**config.mk**
```make
export PLATFORM = asap7
export DESIGN_NAME = unary_bar_counter
export DESIGN_NICKNAME = d
export VERILOG_FILES = /design/src/rtl/unary_bar_counter_pkg.sv /design/src/rtl/unary_bar_counter_therm_dcdr.sv /design/src/rtl/unary_bar_counter.sv
export SDC_FILE = /design/constraint.sdc
export NUM_CORES = 1
export LEC_CHECK = 0
export ABC_AREA = 1
export BUFFER_PORTS_ARGS = -buffer_cell BUFx2_ASAP7_75t_R
export CAP_MARGIN = 5
export CORE_MARGIN = 1
export CORE_UTILIZATION = 60
export CORNER = BC
export DETAILED_ROUTE_END_ITERATION = 16
export PLACE_DENSITY_LB_ADDON = 0.25
export SLEW_MARGIN = 30
export SYNTH_ARGS = -nofsm -noshare
export SYNTH_HDL_FRONTEND = slang
export SYNTH_SLANG_ARGS = --single-unit
export TNS_END_PERCENT = 1
```
**constraint.sdc**
```tcl
# times in ps, capacitances in fF
create_clock -name CLK -period 368 [get_ports CLK]
set_input_delay 73.6 -clock CLK [delete_from_list [all_inputs] [get_ports CLK]]
set_output_delay 73.6 -clock CLK [all_outputs]
set_load 0.5 [all_outputs]
```
**src/rtl/unary_bar_counter_pkg.sv**
```systemverilog
// Shared types and elaboration helpers for the unary bar counter.
// Sizes the count and repeat-timer registers from the parameters.
package unary_bar_counter_pkg;

    typedef enum logic [1:0] {
        IDLE    = 2'd0,
        HOLD_UP = 2'd1,
        HOLD_DN = 2'd2
    } state_e;

    // Number of bits needed to index v distinct values (0 for v <= 1).
    function automatic int clog2(input int v);
        int r;
        int p;
        r = 0;
        p = 1;
        while (p < v) begin
            p = p << 1;
            r = r + 1;
        end
        return r;
    endfunction

    // The timer must hold values up to the larger of the two reload targets.
    function automatic int timer_width(input int hold_cyc, input int repeat_cyc);
        int m;
        int w;
        m = (hold_cyc > repeat_cyc) ? hold_cyc : repeat_cyc;
        w = clog2(m + 1);
        return (w < 1) ? 1 : w;
    endfunction

endpackage

```
**src/rtl/unary_bar_counter_therm_dcdr.sv**
```systemverilog
// Combinational count-to-thermometer decoder: bit i is lit when count > i.
module therm_dcdr
    import unary_bar_counter_pkg::*;
#(
    parameter int N = 15,
    localparam int W = clog2(N + 1)
) (
    input  logic [W-1:0] count_i,
    output logic [N-1:0] therm_o
);

    generate
        for (genvar gi = 0; gi < N; gi++) begin : g_bit
            assign therm_o[gi] = (count_i > W'(gi));
        end
    endgenerate

endmodule

```
**src/rtl/unary_bar_counter.sv**
```systemverilog
// Two-button up/down counter with a thermometer LED bar, optional wrap,
// hold-to-auto-repeat, and idle-time bar inversion driven by the raw buttons.
module unary_bar_counter
    import unary_bar_counter_pkg::*;
#(
    parameter int N          = 15,
    parameter int WRAP       = 0,
    parameter int INV_IDLE   = 1,
    parameter int HOLD_CYC   = 0,
    parameter int REPEAT_CYC = 1,
    localparam int W         = clog2(N + 1)
) (
    input  logic         CLK,
    input  logic         RESET,
    input  logic         BTN_UP,
    input  logic         BTN_DN,
    output logic [W-1:0] COUNT,
    output logic [N-1:0] LED,
    output logic         AT_MAX,
    output logic         AT_MIN
);

    localparam int TW = timer_width(HOLD_CYC, REPEAT_CYC);
    localparam logic [W-1:0]  N_W      = W'(N);
    localparam logic [TW-1:0] HOLD_T   = TW'(HOLD_CYC);
    localparam logic [TW-1:0] REPEAT_T = TW'(REPEAT_CYC);

    generate
        if (N < 1) begin : g_bad_n
            $error("unary_bar_counter: N must be at least 1");
        end
        if (HOLD_CYC > 0 && REPEAT_CYC < 1) begin : g_bad_repeat
            $error("unary_bar_counter: REPEAT_CYC must be at least 1 when auto-repeat is enabled");
        end
    endgenerate

    state_e        state_q, state_d;
    logic [W-1:0]  count_q, count_d;
    logic [TW-1:0] tmr_q, tmr_d;
    logic [TW-1:0] tmr_inc;
    logic          rpt_q, rpt_d;
    logic          at_max_q, at_max_d;
    logic          at_min_q, at_min_d;
    logic          step_up, step_dn;
    logic [N-1:0]  therm;

    always_comb begin
        state_d  = state_q;
        count_d  = count_q;
        tmr_d    = tmr_q;
        rpt_d    = rpt_q;
        step_up  = 1'b0;
        step_dn  = 1'b0;
        tmr_inc  = tmr_q + TW'(1);

        if (BTN_UP && BTN_DN) begin
            state_d = IDLE;
            tmr_d   = '0;
        end else if (!BTN_UP && !BTN_DN) begin
            state_d = IDLE;
        end else if (BTN_UP && state_q != HOLD_UP) begin
            step_up = 1'b1;
            state_d = HOLD_UP;
            tmr_d   = '0;
            rpt_d   = 1'b0;
        end else if (BTN_DN && state_q != HOLD_DN) begin
            step_dn = 1'b1;
            state_d = HOLD_DN;
            tmr_d   = '0;
            rpt_d   = 1'b0;
        end else if (HOLD_CYC != 0) begin
            // Same button still held: first repeat waits HOLD_CYC, later ones REPEAT_CYC.
            if (tmr_inc == (rpt_q ? REPEAT_T : HOLD_T)) begin
                step_up = BTN_UP;
                step_dn = BTN_DN;
                tmr_d   = '0;
                rpt_d   = 1'b1;
            end else begin
                tmr_d = tmr_inc;
            end
        end

        if (step_up) begin
            count_d = (count_q == N_W) ? ((WRAP != 0) ? '0 : N_W) : count_q + W'(1);
        end else if (step_dn) begin
            count_d = (count_q == '0) ? ((WRAP != 0) ? N_W : '0) : count_q - W'(1);
        end

        at_max_d = (count_d == N_W);
        at_min_d = (count_d == '0);
    end

    always_ff @(posedge CLK or posedge RESET) begin
        if (RESET) begin
            state_q  <= IDLE;
            count_q  <= '0;
            tmr_q    <= '0;
            rpt_q    <= 1'b0;
            at_max_q <= 1'b0;
            at_min_q <= 1'b1;
        end else begin
            state_q  <= state_d;
            count_q  <= count_d;
            tmr_q    <= tmr_d;
            rpt_q    <= rpt_d;
            at_max_q <= at_max_d;
            at_min_q <= at_min_d;
        end
    end

    therm_dcdr #(.N(N)) u_therm (
        .count_i (count_q),
        .therm_o (therm)
    );

    // Inversion tracks the raw buttons, so the bar flips without waiting for a clock edge.
    always_comb begin
        LED = therm;
        if (INV_IDLE != 0 && !(BTN_UP || BTN_DN)) begin
            LED = ~therm;
        end
    end

    assign COUNT  = count_q;
    assign AT_MAX = at_max_q;
    assign AT_MIN = at_min_q;

endmodule
```
## Word level (Yosys, flattened, before mapping)

Cells that the tools add are included.

| operators by class | value |
|---|---|
| $add $sub $neg | 2 |
| order comparisons | 15 |
| eq/ne operators | 4 |
| mux-type cells | 16 |
| bitwise gates (word level) | 1 |
| reductions and logical operators | 10 |

Operator list:

| cell | number |
|---|---|
| $gt A4 B4 Y1 const B | 7 |
| $gt A4 B3 Y1 const B | 4 |
| $mux W4 | 4 |
| $mux W15 | 1 |
| $not A15 Y15 | 1 |
| $eq A4 B4 Y1 const B | 2 |
| $gt A4 B1 Y1 const B | 2 |
| $gt A4 B2 Y1 const B | 2 |
| $logic_not A4 Y1 | 2 |
| $mux W2 | 4 |
| $mux W1 | 7 |
| $add A4 B1 Y4 const B | 1 |
| $logic_and A1 B1 Y1 | 4 |
| $reduce_bool A4 Y1 | 1 |
| $sub A4 B1 Y4 const B | 1 |
| $logic_not A1 Y1 | 2 |
| $ne A2 B1 Y1 const B | 1 |
| $ne A2 B2 Y1 const B | 1 |
| $logic_or A1 B1 Y1 | 1 |

| storage, ports and cells | value |
|---|---|
| bits in registers | 8 |
| bits of input ports | 4 |
| output and inout bits | 21 |

## Logic depth before layout (Yosys ltp)

Gate-level depths: netlist of the first run.

| depth | value |
|---|---|
| word-level depth | 9 |
| depth in mapped cells | 9 |

## Hierarchy

A second synthesis of the first run with hierarchy kept.

| second synthesis, totals | value |
|---|---|
| cells, all modules | 124 |
| area, all modules | 15.163 µm² |

By module, submodules not included:

| module | times used | cells each | area each (µm²) | seq. area each (µm²) |
|---|---|---|---|---|
| unary_bar_counter | 1 | 99 | 12.932 | 3.033 |
| therm_dcdr | 1 | 25 | 2.231 | 0.000 |

## Worst setup path after synthesis of the first run

No wires, ideal clock.

| timing | value |
|---|---|
| path type | input -> output |
| start | input port BTN_DN |
| end | output port LED[0] |
| data arrival time | 153.9 ps |
| required time | 294.4 ps |
| slack | 140.5 ps |
| stages on the path | 4 |
| path buffers | 1 |
| cells stage by stage | BUFx12f NOR2x2 INVx2 XOR2x2 |

| between the ends | value |
|---|---|
| longest elaborated chain between the ends | 2 |

RTL lines:

| item | RTL line | source |
|---|---|---|
| start, declared | unary_bar_counter.sv:16 | `input logic BTN_DN,` |
| $logic_or A1 B1 Y1 | unary_bar_counter.sv:119 | `if (INV_IDLE != 0 && !(BTN_UP \|\| BTN_DN)) begin` |
| $mux W15 | unary_bar_counter.sv:119 |  |
| end, declared | unary_bar_counter.sv:18 | `output logic [N-1:0] LED,` |

Every way passes these cells.

## Worst setup path after layout of the first run

| timing | value |
|---|---|
| start | register count_q[2] (netlist: COUNT[2]) |
| end | output port LED[4] |

| between the ends | value |
|---|---|
| longest elaborated chain between the ends | 3 |

RTL lines:

| item | RTL line | source |
|---|---|---|
| start, declared | unary_bar_counter.sv:38 | `logic [W-1:0] count_q, count_d;` |
| start signal, assigned | unary_bar_counter.sv:103 | `count_q <= count_d;` |
| $gt A4 B3 Y1 (*) | unary_bar_counter_therm_dcdr.sv:14 | `assign therm_o[gi] = (count_i > W'(gi));` |
| $not A15 Y15 | unary_bar_counter.sv:120 | `LED = ~therm;` |
| $mux W15 (*) | unary_bar_counter.sv:119 |  |

Mark *: on every way between the ends. The rest lies on a longest branch, timed or not.

==> results of run 1 <==
[sequential cells by signal, summed over array words and instances (netlist names)]
name     count
COUNT        4
state_q      2
AT_MAX       1
AT_MIN       1
[stage by stage]
| stage | total power [mW] | setup WS [ps] | instance area, sq um | hold slack, ps |
|---|---|---|---|---|
| 4_1_cts | 0.224 | 91.3 | 18.4 | 55.2 |
| 3_3_place_gp | 0.201 | 97.0 | 18.2 | 73.9 |
| 3_5_place_dp | 0.203 | 94.2 | 18.2 | 73.5 |
| 2_1_floorplan | 0.189 | 140 | 16.7 | 58.0 |
| 6_report | 0.222 | 91.1 | 18.4 | 55.3 |
| 5_1_grt | 0.232 | 84.4 | 18.4 | 55.3 |
[final cells by class]
type	count	area, sq um
clock buffer	3	0.219
fill	165	8.16
inverter	20	1.22
multi-input combinational	90	10.7
sequential	8	3.03
tap	38	1.11
tie	8	0.350
timing repair buffer	24	1.75
[synth_stat cells]
library cell,count,area (sq um)
AND2x2,1,0.0875
INVx2,5,0.292
NOR3x1,1,0.160
AOI21x1,11,1.28
INVx6,1,0.117
TIEHIx1,1,0.0437
BUFx6f,2,0.292
NOR2x2,7,1.02
DFFASRHQNx1,8,3.03
INVx4,1,0.0875
XNOR2x1,1,0.175
AND2x4,1,0.146
INVx1,11,0.481
INVx8,1,0.146
INVx5,1,0.102
BUFx12f,4,1.05
NAND2x1,13,1.14
AND3x1,1,0.0875
XOR2x2,14,2.25
NAND3x1,2,0.321
AO21x1,4,0.350
NAND2x2,6,0.875
NOR2x1,14,1.22
OAI21x1,14,1.63
[where the power goes]
part	switching, mW	total, mW	internal (mW)
combinational	0.0761	0.142	0.0657
sequential	0.0219	0.0587	0.0368
clock	0.0106	0.0215	0.0109
[placed cells by master, fill, tap and decap left out, drive strengths merged]
| cell | n |
|---|---|
| XNOR2 | 1 |
| AO21 | 4 |
| TIEHI | 8 |
| INV | 20 |
| BUF | 27 |
| NAND3 | 2 |
| NAND2 | 19 |
| DFFASRHQN | 8 |
| NOR3 | 1 |
| XOR2 | 14 |
| AOI21 | 11 |
| OAI21 | 14 |
| AND3 | 1 |
| AND2 | 2 |
| NOR2 | 21 |
[per-layer routing]
layer,GRT usage,vias to the layer above
M7,0,-
M6,0,0
M5,0.0241,0
M4,0.0195,23
M3,0.135,43
M2,0.132,569
M1,-,428
[cell families (layout without fill, tap and decap cells)]
kind of cell	Yosys count	in the layout	synth area share
compound gates	29	29	0.199
other cells	1	8	0.00267
buf+inv	26	47	0.157
simple gates	46	46	0.309
flops	8	8	0.185
xor+xnor	15	15	0.148
[path summary, 6_finish.rpt]
kind	endpoint	slack (ps)	cells past startpoint	startpoint
setup / recovery	LED[4]	91	4	COUNT[2]
hold / removal	COUNT[1]	55	2	RESET
setup reg to reg	AT_MIN	167	7	COUNT[1]
hold reg to reg	COUNT[3]	74	1	COUNT[3]
max in group asynchronous	AT_MIN	286	2	RESET
min in group CLK	state_q[1]	69	2	BTN_UP
[critical path: stages, from the launching register on]
cell	delay, ps
DFFASRHQNx1	79
AOI21x1	43
NOR2x1	14
XOR2x2	25
BUFx2	12
==> results.sh, run 1 <==
export IMPL_cts_reportedPaths_clkPinSlew_ps=11
export IMPL_clock_sinks=8
export IMPL_layout_worst_path_cycle_share=0.752
export IMPL_slew_headroom=0.675
export IMPL_grt_max_degree=11
export IMPL_drv_cap=0
export IMPL_grt_pass1_wl_um=428
export IMPL_drtPass1Iterations=2
export IMPL_top_layer="M5"
export IMPL_rows=19
export IMPL_end_kind="output port"
export IMPL_fp_dieW_um=7.23
export IMPL_area_growth_pct=12.5
export IMPL_wl_um=250
export IMPL_power_leakage_nw=11.5
export IMPL_grt_pass1_vias=1041
export IMPL_h_tree_depth=1
export IMPL_vias_per_cell=5.57
export IMPL_grt_use_total=0.0639
export IMPL_post_cts_setup_buffers=0
export IMPL_postSynthCellCount=125
export IMPL_path_class="flip-flop to output port"
export IMPL_p_per_area_nw_per_um2=12000
export IMPL_cts_tree="done"
export IMPL_drv_slew=0
export IMPL_hold_path_class="input port to asynchronous set/reset pin"
export IMPL_final_core_util=0.693
export IMPL_clockBufferDepth=2
export IMPL_drive_above_1_share=0.425
export IMPL_overflow=0
export IMPL_ys_warn_count=1
export IMPL_dp_hpwl_um=220
export IMPL_drc_errors=0
export IMPL_wl_per_cell_um=1.31
export IMPL_cp_required_ps=294
export IMPL_clock_skew_ps=1.18
export IMPL_worst_slew_pin_slew_ps=104
export IMPL_dr_wl_m3_um=129
export IMPL_initial_core_util=0.616
export IMPL_num_vias=1063
export IMPL_syn_cell_area_sq_um=16.4
export IMPL_drtIter0Drc=27
export IMPL_cts_hold_buf=0
export IMPL_root_buffer="BUFx2"
export IMPL_finalCriticalPeriod_ps=277
export IMPL_rsz0062_at_grt="false"
export IMPL_cp_arrival_ps=203
export IMPL_place_congestion=0.469
export IMPL_yosysSeqAreaShare=0.185
export IMPL_outcome="completed"
export IMPL_worstPathMaxFanout=7
export IMPL_port_buffers=24
export IMPL_cts_made_buffers=3
export IMPL_fin_nets=159
export IMPL_fmax_ghz=3.61
export IMPL_setup_tns_ps=0
export IMPL_cts_resized=0
export IMPL_ant_nets=0
export IMPL_wl_m2_um=90
export IMPL_synth_seq_cells=8
export IMPL_syn_area_per_cell_sq_um=0.131
export IMPL_die_h_um=7.23
export IMPL_diodes=0
export IMPL_dpl_cell_count=188
export IMPL_setup_viol=0
export IMPL_clk_latency_ps=27
export IMPL_core_area_sq_um=26.6
export IMPL_hold_viol=0
export IMPL_instances_no_fill=191
export IMPL_startpoint_type="flip-flop"
export IMPL_worst_ir_drop_vdd_v=0.00541
export IMPL_wl_m4_um=14
export IMPL_die_area_sq_um=52.2
export IMPL_num_io_pins=25
export IMPL_yosysUniqueCellTypes=24
No activity file was read; power rests on OpenSTA's default activity.
==> inputs of run 2 (changes only) <==
--- a/config.mk
+++ b/config.mk
@@ -9,7 +9,7 @@
 export BUFFER_PORTS_ARGS = -buffer_cell BUFx2_ASAP7_75t_R
 export CAP_MARGIN = 5
 export CORE_MARGIN = 1
-export CORE_UTILIZATION = 60
+export CORE_UTILIZATION = 56
 export CORNER = BC
 export DETAILED_ROUTE_END_ITERATION = 16
 export PLACE_DENSITY_LB_ADDON = 0.25
==> constraint.sdc (replaced) <==
# times in ps, capacitances in fF
create_clock -name CLK -period 280 [get_ports CLK]
set_input_delay 56 -clock CLK [delete_from_list [all_inputs] [get_ports CLK]]
set_output_delay 56 -clock CLK [all_outputs]
set_load 0.5 [all_outputs]
==> results.sh, run 2 (synthesis gave the netlist of run 1 again) <==
export IMPL_outcome="completed"
export IMPL_drtPass1Iterations=2
export IMPL_wl_per_cell_um=1.28
export IMPL_fin_nets=161
export IMPL_ant_nets=0
export IMPL_worstPathMaxFanout=8
export IMPL_cts_tree="done"
export IMPL_dp_hpwl_um=217
export IMPL_finalCriticalPeriod_ps=257
export IMPL_die_area_sq_um=54.9
export IMPL_grt_pass1_vias=1019
export IMPL_power_share_clock=0.097
export IMPL_worst_slew_pin_slew_ps=89.0
export IMPL_grt_pass1_wl_um=418
export IMPL_port_buffers=24
export IMPL_fp_dieW_um=7.41
export IMPL_worst_ir_drop_vdd_v=0.00766
export IMPL_p_per_area_nw_per_um2=15700
export IMPL_p_comb_frac=0.643
export IMPL_post_cts_setup_buffers=0
export IMPL_largest_reg_flops=4
export IMPL_clockBufferDepth=2
export IMPL_vias_per_cell=5.42
export IMPL_r2r_start="COUNT[1]"
export IMPL_num_vias=1046
export IMPL_cp_arrival_ps=201
export IMPL_rsz0062_at_grt="false"
export IMPL_clk_latency_ps=27
export IMPL_initial_core_util=0.598
export IMPL_cts_reportedPaths_clkPinSlew_ps=11
export IMPL_layout_common_cells="27 x BUFx2, 14 x NOR2x1, 14 x OAI21x1, 14 x XOR2x2, 13 x NAND2x1"
export IMPL_drv_slew=0
export IMPL_rows=19
export IMPL_grt_use_total=0.0605
export IMPL_p_switching_mw=0.142
export IMPL_num_io_pins=25
export IMPL_cts_hold_buf=0
export IMPL_drtIter0Drc=8
export IMPL_place_congestion=0.465
export IMPL_power_internal_mw=0.150
export IMPL_r2r_end="AT_MIN"
export IMPL_netSwitchingFraction=0.487
export IMPL_nFillCells=179
export IMPL_end_kind="output port"
export IMPL_root_buffer="BUFx2"
export IMPL_seqPwrFrac=0.260
export IMPL_path_class="flip-flop to output port"
export IMPL_clock_sinks=8
export IMPL_r2r_slack_ps=81
export IMPL_core_area_sq_um=27.4
export IMPL_drv_cap=0
export IMPL_wl_um=247
export IMPL_area_growth_pct=13.5
export IMPL_cts_resized=0
export IMPL_layout_worst_path_cycle_share=0.916
export IMPL_setup_tns_ps=0
export IMPL_startpoint_type="flip-flop"
export IMPL_setup_viol=0
export IMPL_h_tree_depth=1
export IMPL_final_common_cell="BUFx2"
export IMPL_cp_required_ps=224
export IMPL_slew_headroom=0.722
export IMPL_drc_errors=0
export IMPL_whs_ps=38.0
export IMPL_hold_path_class="input port to asynchronous set/reset pin"
export IMPL_clock_skew_ps=1.25
export IMPL_power_leakage_nw=11.7
export IMPL_die_h_um=7.41
export IMPL_hold_viol=0
export IMPL_overflow=0
export IMPL_cts_made_buffers=3
export IMPL_r2r_cells=7
export IMPL_diodes=0
export IMPL_drive_above_1_share=0.432
export IMPL_fmax_ghz=3.90
export IMPL_grt_max_degree=11
run 2: cell types whose count changed in the layout (fill, tap and decap cells not counted), sizes merged:
| cell | before | now |
|---|---|---|
| BUF | 27 | 29 |
run 2: power groups by stage:
stage	logic, mW	clock network (mW)	registers [mW]
finish	0.188	0.0284	0.0760
global route	0.197	0.0306	0.0773
global placement	0.189	0	0.0767
floorplan	0.194	0	0.0545
CTS	0.190	0.0285	0.0765
detailed placement	0.190	0	0.0773
run 2: metrics by stage:
| stage | power, mW | worst slack (ps) | instances | utilization | instance area [sq um] |
|---|---|---|---|---|---|
| 5_1_grt | 0.305 | 16.5 | 193 | 0.678 | 18.6 |
| 4_1_cts | 0.295 | 22.2 | 193 | 0.678 | 18.6 |
| 3_3_place_gp | 0.266 | 44.2 | 190 | 0.670 | 18.4 |
| 6_report | 0.292 | 23.5 | 193 | 0.678 | 18.6 |
| 2_1_floorplan | 0.249 | 87.7 | 132 | - | 16.7 |
| 3_5_place_dp | 0.267 | 42.0 | 190 | 0.670 | 18.4 |
run 2: how the worst max path moves through the flow:
stage	slack, ps	endpoint	cells past startpoint	startpoint
floorplan	88	LED[0]	4	BTN_DN
global placement	44	LED[12]	6	BTN_DN
detailed placement	42	LED[2]	5	BTN_DN
CTS	22	LED[8]	5	COUNT[1]
global route	16	LED[8]	5	COUNT[1]
finish	23	LED[8]	5	COUNT[1]
run 2: layer usage:
layer	global-route usage	vias to the layer above	routed length [um]
M1	-	432	-
M2	0.134	548	91
M3	0.117	46	115
M4	0.0271	20	22
M5	0.0196	0	18
M6	0	0	0
M7	0	-	0
run 2: worst max-delay path, stage by stage, from the launching register on:
cell	delay (ps)
DFFASRHQNx1	77
NAND2x2	28
NOR2x2	17
NOR2x1	10
XOR2x2	26
BUFx2	12
run 2: final cells by class:
class                   instances  area [sq um]  share of cell area
clock buffers                   3         0.219              0.0118
inverters                      20          1.22              0.0658
multi-input cells              90          10.7               0.578
flip-flops and latches          8          3.03               0.163
well taps                      38          1.11              0.0596
tie cells                       8         0.350              0.0188
repair buffers                 26          1.92               0.103
==> inputs of run 3 (changes only) <==
--- a/config.mk
+++ b/config.mk
@@ -8,7 +8,7 @@
 export ABC_AREA = 1
 export BUFFER_PORTS_ARGS = -buffer_cell BUFx2_ASAP7_75t_R
 export CAP_MARGIN = 5
-export CORE_MARGIN = 1
+export CORE_MARGIN = 1.5
 export CORE_UTILIZATION = 56
 export CORNER = BC
 export DETAILED_ROUTE_END_ITERATION = 16
==> results.sh, run 3 (synthesis gave the netlist of run 1 again) <==
export IMPL_cts_tree="done"
export IMPL_multi_input_area_sq_um=10.7
export IMPL_finalCriticalPeriod_ps=259
export IMPL_fin_nets=161
export IMPL_ant_nets=0
export IMPL_die_area_sq_um=70.7
export IMPL_end_kind="output port"
export IMPL_grt_use_total=0.0502
export IMPL_path_delay_family="flip-flops"
export IMPL_grt_pass1_vias=1040
export IMPL_rows=19
export IMPL_clock_skew_ps=1.30
export IMPL_diodes=0
export IMPL_wl_um=267
export IMPL_hold_viol=0
export IMPL_die_h_um=8.41
export IMPL_setup_viol=0
export IMPL_worst_ir_drop_vdd_v=0.00731
export IMPL_final_seq_area_sq_um=3.03
export IMPL_layout_worst_path_cycle_share=0.923
export IMPL_grt_max_degree=11
export IMPL_drive_above_1_share=0.432
export IMPL_drtPass1Iterations=3
export IMPL_p_per_area_nw_per_um2=15800
export IMPL_clock_sinks=8
export IMPL_drv_slew=0
export IMPL_wl_per_cell_um=1.38
export IMPL_initial_core_util=0.598
export IMPL_post_cts_setup_buffers=0
export IMPL_startpoint_type="flip-flop"
export IMPL_nFillCells=165
export IMPL_total_power_mw=0.294
export IMPL_cts_resized=0
export IMPL_power_leakage_nw=11.7
export IMPL_cpPeakStageDelay_ps=76
export IMPL_vias_per_cell=5.65
export IMPL_fmax_ghz=3.87
export IMPL_worst_slew_pin_slew_ps=91.6
export IMPL_cp_required_ps=224
export IMPL_num_vias=1090
export IMPL_cts_hold_buf=0
export IMPL_path_class="flip-flop to output port"
export IMPL_cp_slowest_cell="DFFASRHQNx1"
export IMPL_root_buffer="BUFx2"
export IMPL_cp_arrival_ps=203
export IMPL_r2r_cells=7
export IMPL_core_area_sq_um=27.4
export IMPL_setup_tns_ps=0
export IMPL_drc_errors=0
export IMPL_path_cells="NAND2x2, NOR2x2, NOR2x1, XOR2x2, BUFx2"
export IMPL_r2r_end="AT_MIN"
export IMPL_h_tree_depth=1
export IMPL_outcome="completed"
export IMPL_cts_made_buffers=3
export IMPL_port_buffers=24
export IMPL_grt_pass1_wl_um=455
export IMPL_place_congestion=0.478
export IMPL_hold_path_class="input port to asynchronous set/reset pin"
export IMPL_whs_ps=37.5
export IMPL_slew_headroom=0.714
export IMPL_cp_buffers_inverters=1
export IMPL_worstPathMaxFanout=8
export IMPL_largest_reg_flops=4
export IMPL_clk_latency_ps=28
export IMPL_layout_common_cells="27 x BUFx2, 14 x NOR2x1, 14 x OAI21x1, 14 x XOR2x2, 13 x NAND2x1"
export IMPL_dp_hpwl_um=237
export IMPL_final_common_cell="BUFx2"
export IMPL_area_growth_pct=13.5
export IMPL_clockBufferDepth=2
export IMPL_cts_reportedPaths_clkPinSlew_ps=11
export IMPL_r2r_slack_ps=80
export IMPL_drv_cap=0
export IMPL_r2r_start="COUNT[1]"
export IMPL_overflow=0
export IMPL_drtIter0Drc=26
export IMPL_rsz0062_at_grt="false"
export IMPL_fp_dieW_um=8.41
export IMPL_num_io_pins=25
## run 3: cell type report
cell class / count / share of cell area
multi-input cells: 90 / 0.578
flip-flops and latches: 8 / 0.163
repair buffers: 26 / 0.103
inverters: 20 / 0.0658
well taps: 38 / 0.0596
tie cells: 8 / 0.0188
clock buffers: 3 / 0.0118
## run 3: worst max path at each step
stage	cells after the start	slack (ps)	end	startpoint
after floorplan	4	88	LED[0]	BTN_DN
after global placement	6	44	LED[12]	BTN_DN
after detailed placement	6	40	LED[12]	BTN_DN
after CTS	5	22	LED[8]	COUNT[1]
after global routing	5	16	LED[8]	COUNT[1]
final	5	21	LED[8]	COUNT[1]
## run 3: through the flow
| stage | setup WS, ps | std cells | cell area [sq um] | util |
|---|---|---|---|---|
| 6_report | 21.5 | 193 | 18.6 | 0.678 |
| 5_1_grt | 16.2 | 193 | 18.6 | 0.678 |
| 4_1_cts | 21.9 | 193 | 18.6 | 0.678 |
| 3_5_place_dp | 40.4 | 190 | 18.4 | 0.670 |
| 3_3_place_gp | 44.1 | 190 | 18.4 | 0.670 |
| 2_1_floorplan | 87.7 | 132 | 16.7 | - |
## run 3: worst register-to-register path, stage delays in order (launching register included)
cell	delay [ps]
DFFASRHQNx1	77
NOR2x2	31
AO21x1	27
NAND2x1	14
INVx1	10
NOR2x1	10
OAI21x1	10
NOR2x1	8
## run 3: per-layer routing
metal,vias up,routed length (um),global-route usage
M7,-,0,0
M6,0,0,0
M5,0,18,0.0174
M4,23,18,0.0171
M3,52,137,0.112
M2,583,92,0.0950
M1,432,-,-
## run 3: report_power, final
part | leakage (nW) | switching (mW) | internal, mW | total (mW)
logic | 10.6 | 0.102 | 0.0872 | 0.189
clock network | 0.130 | 0.0143 | 0.0143 | 0.0286
registers | 0.933 | 0.0276 | 0.0483 | 0.0760
total | 11.7 | 0.144 | 0.150 | 0.294
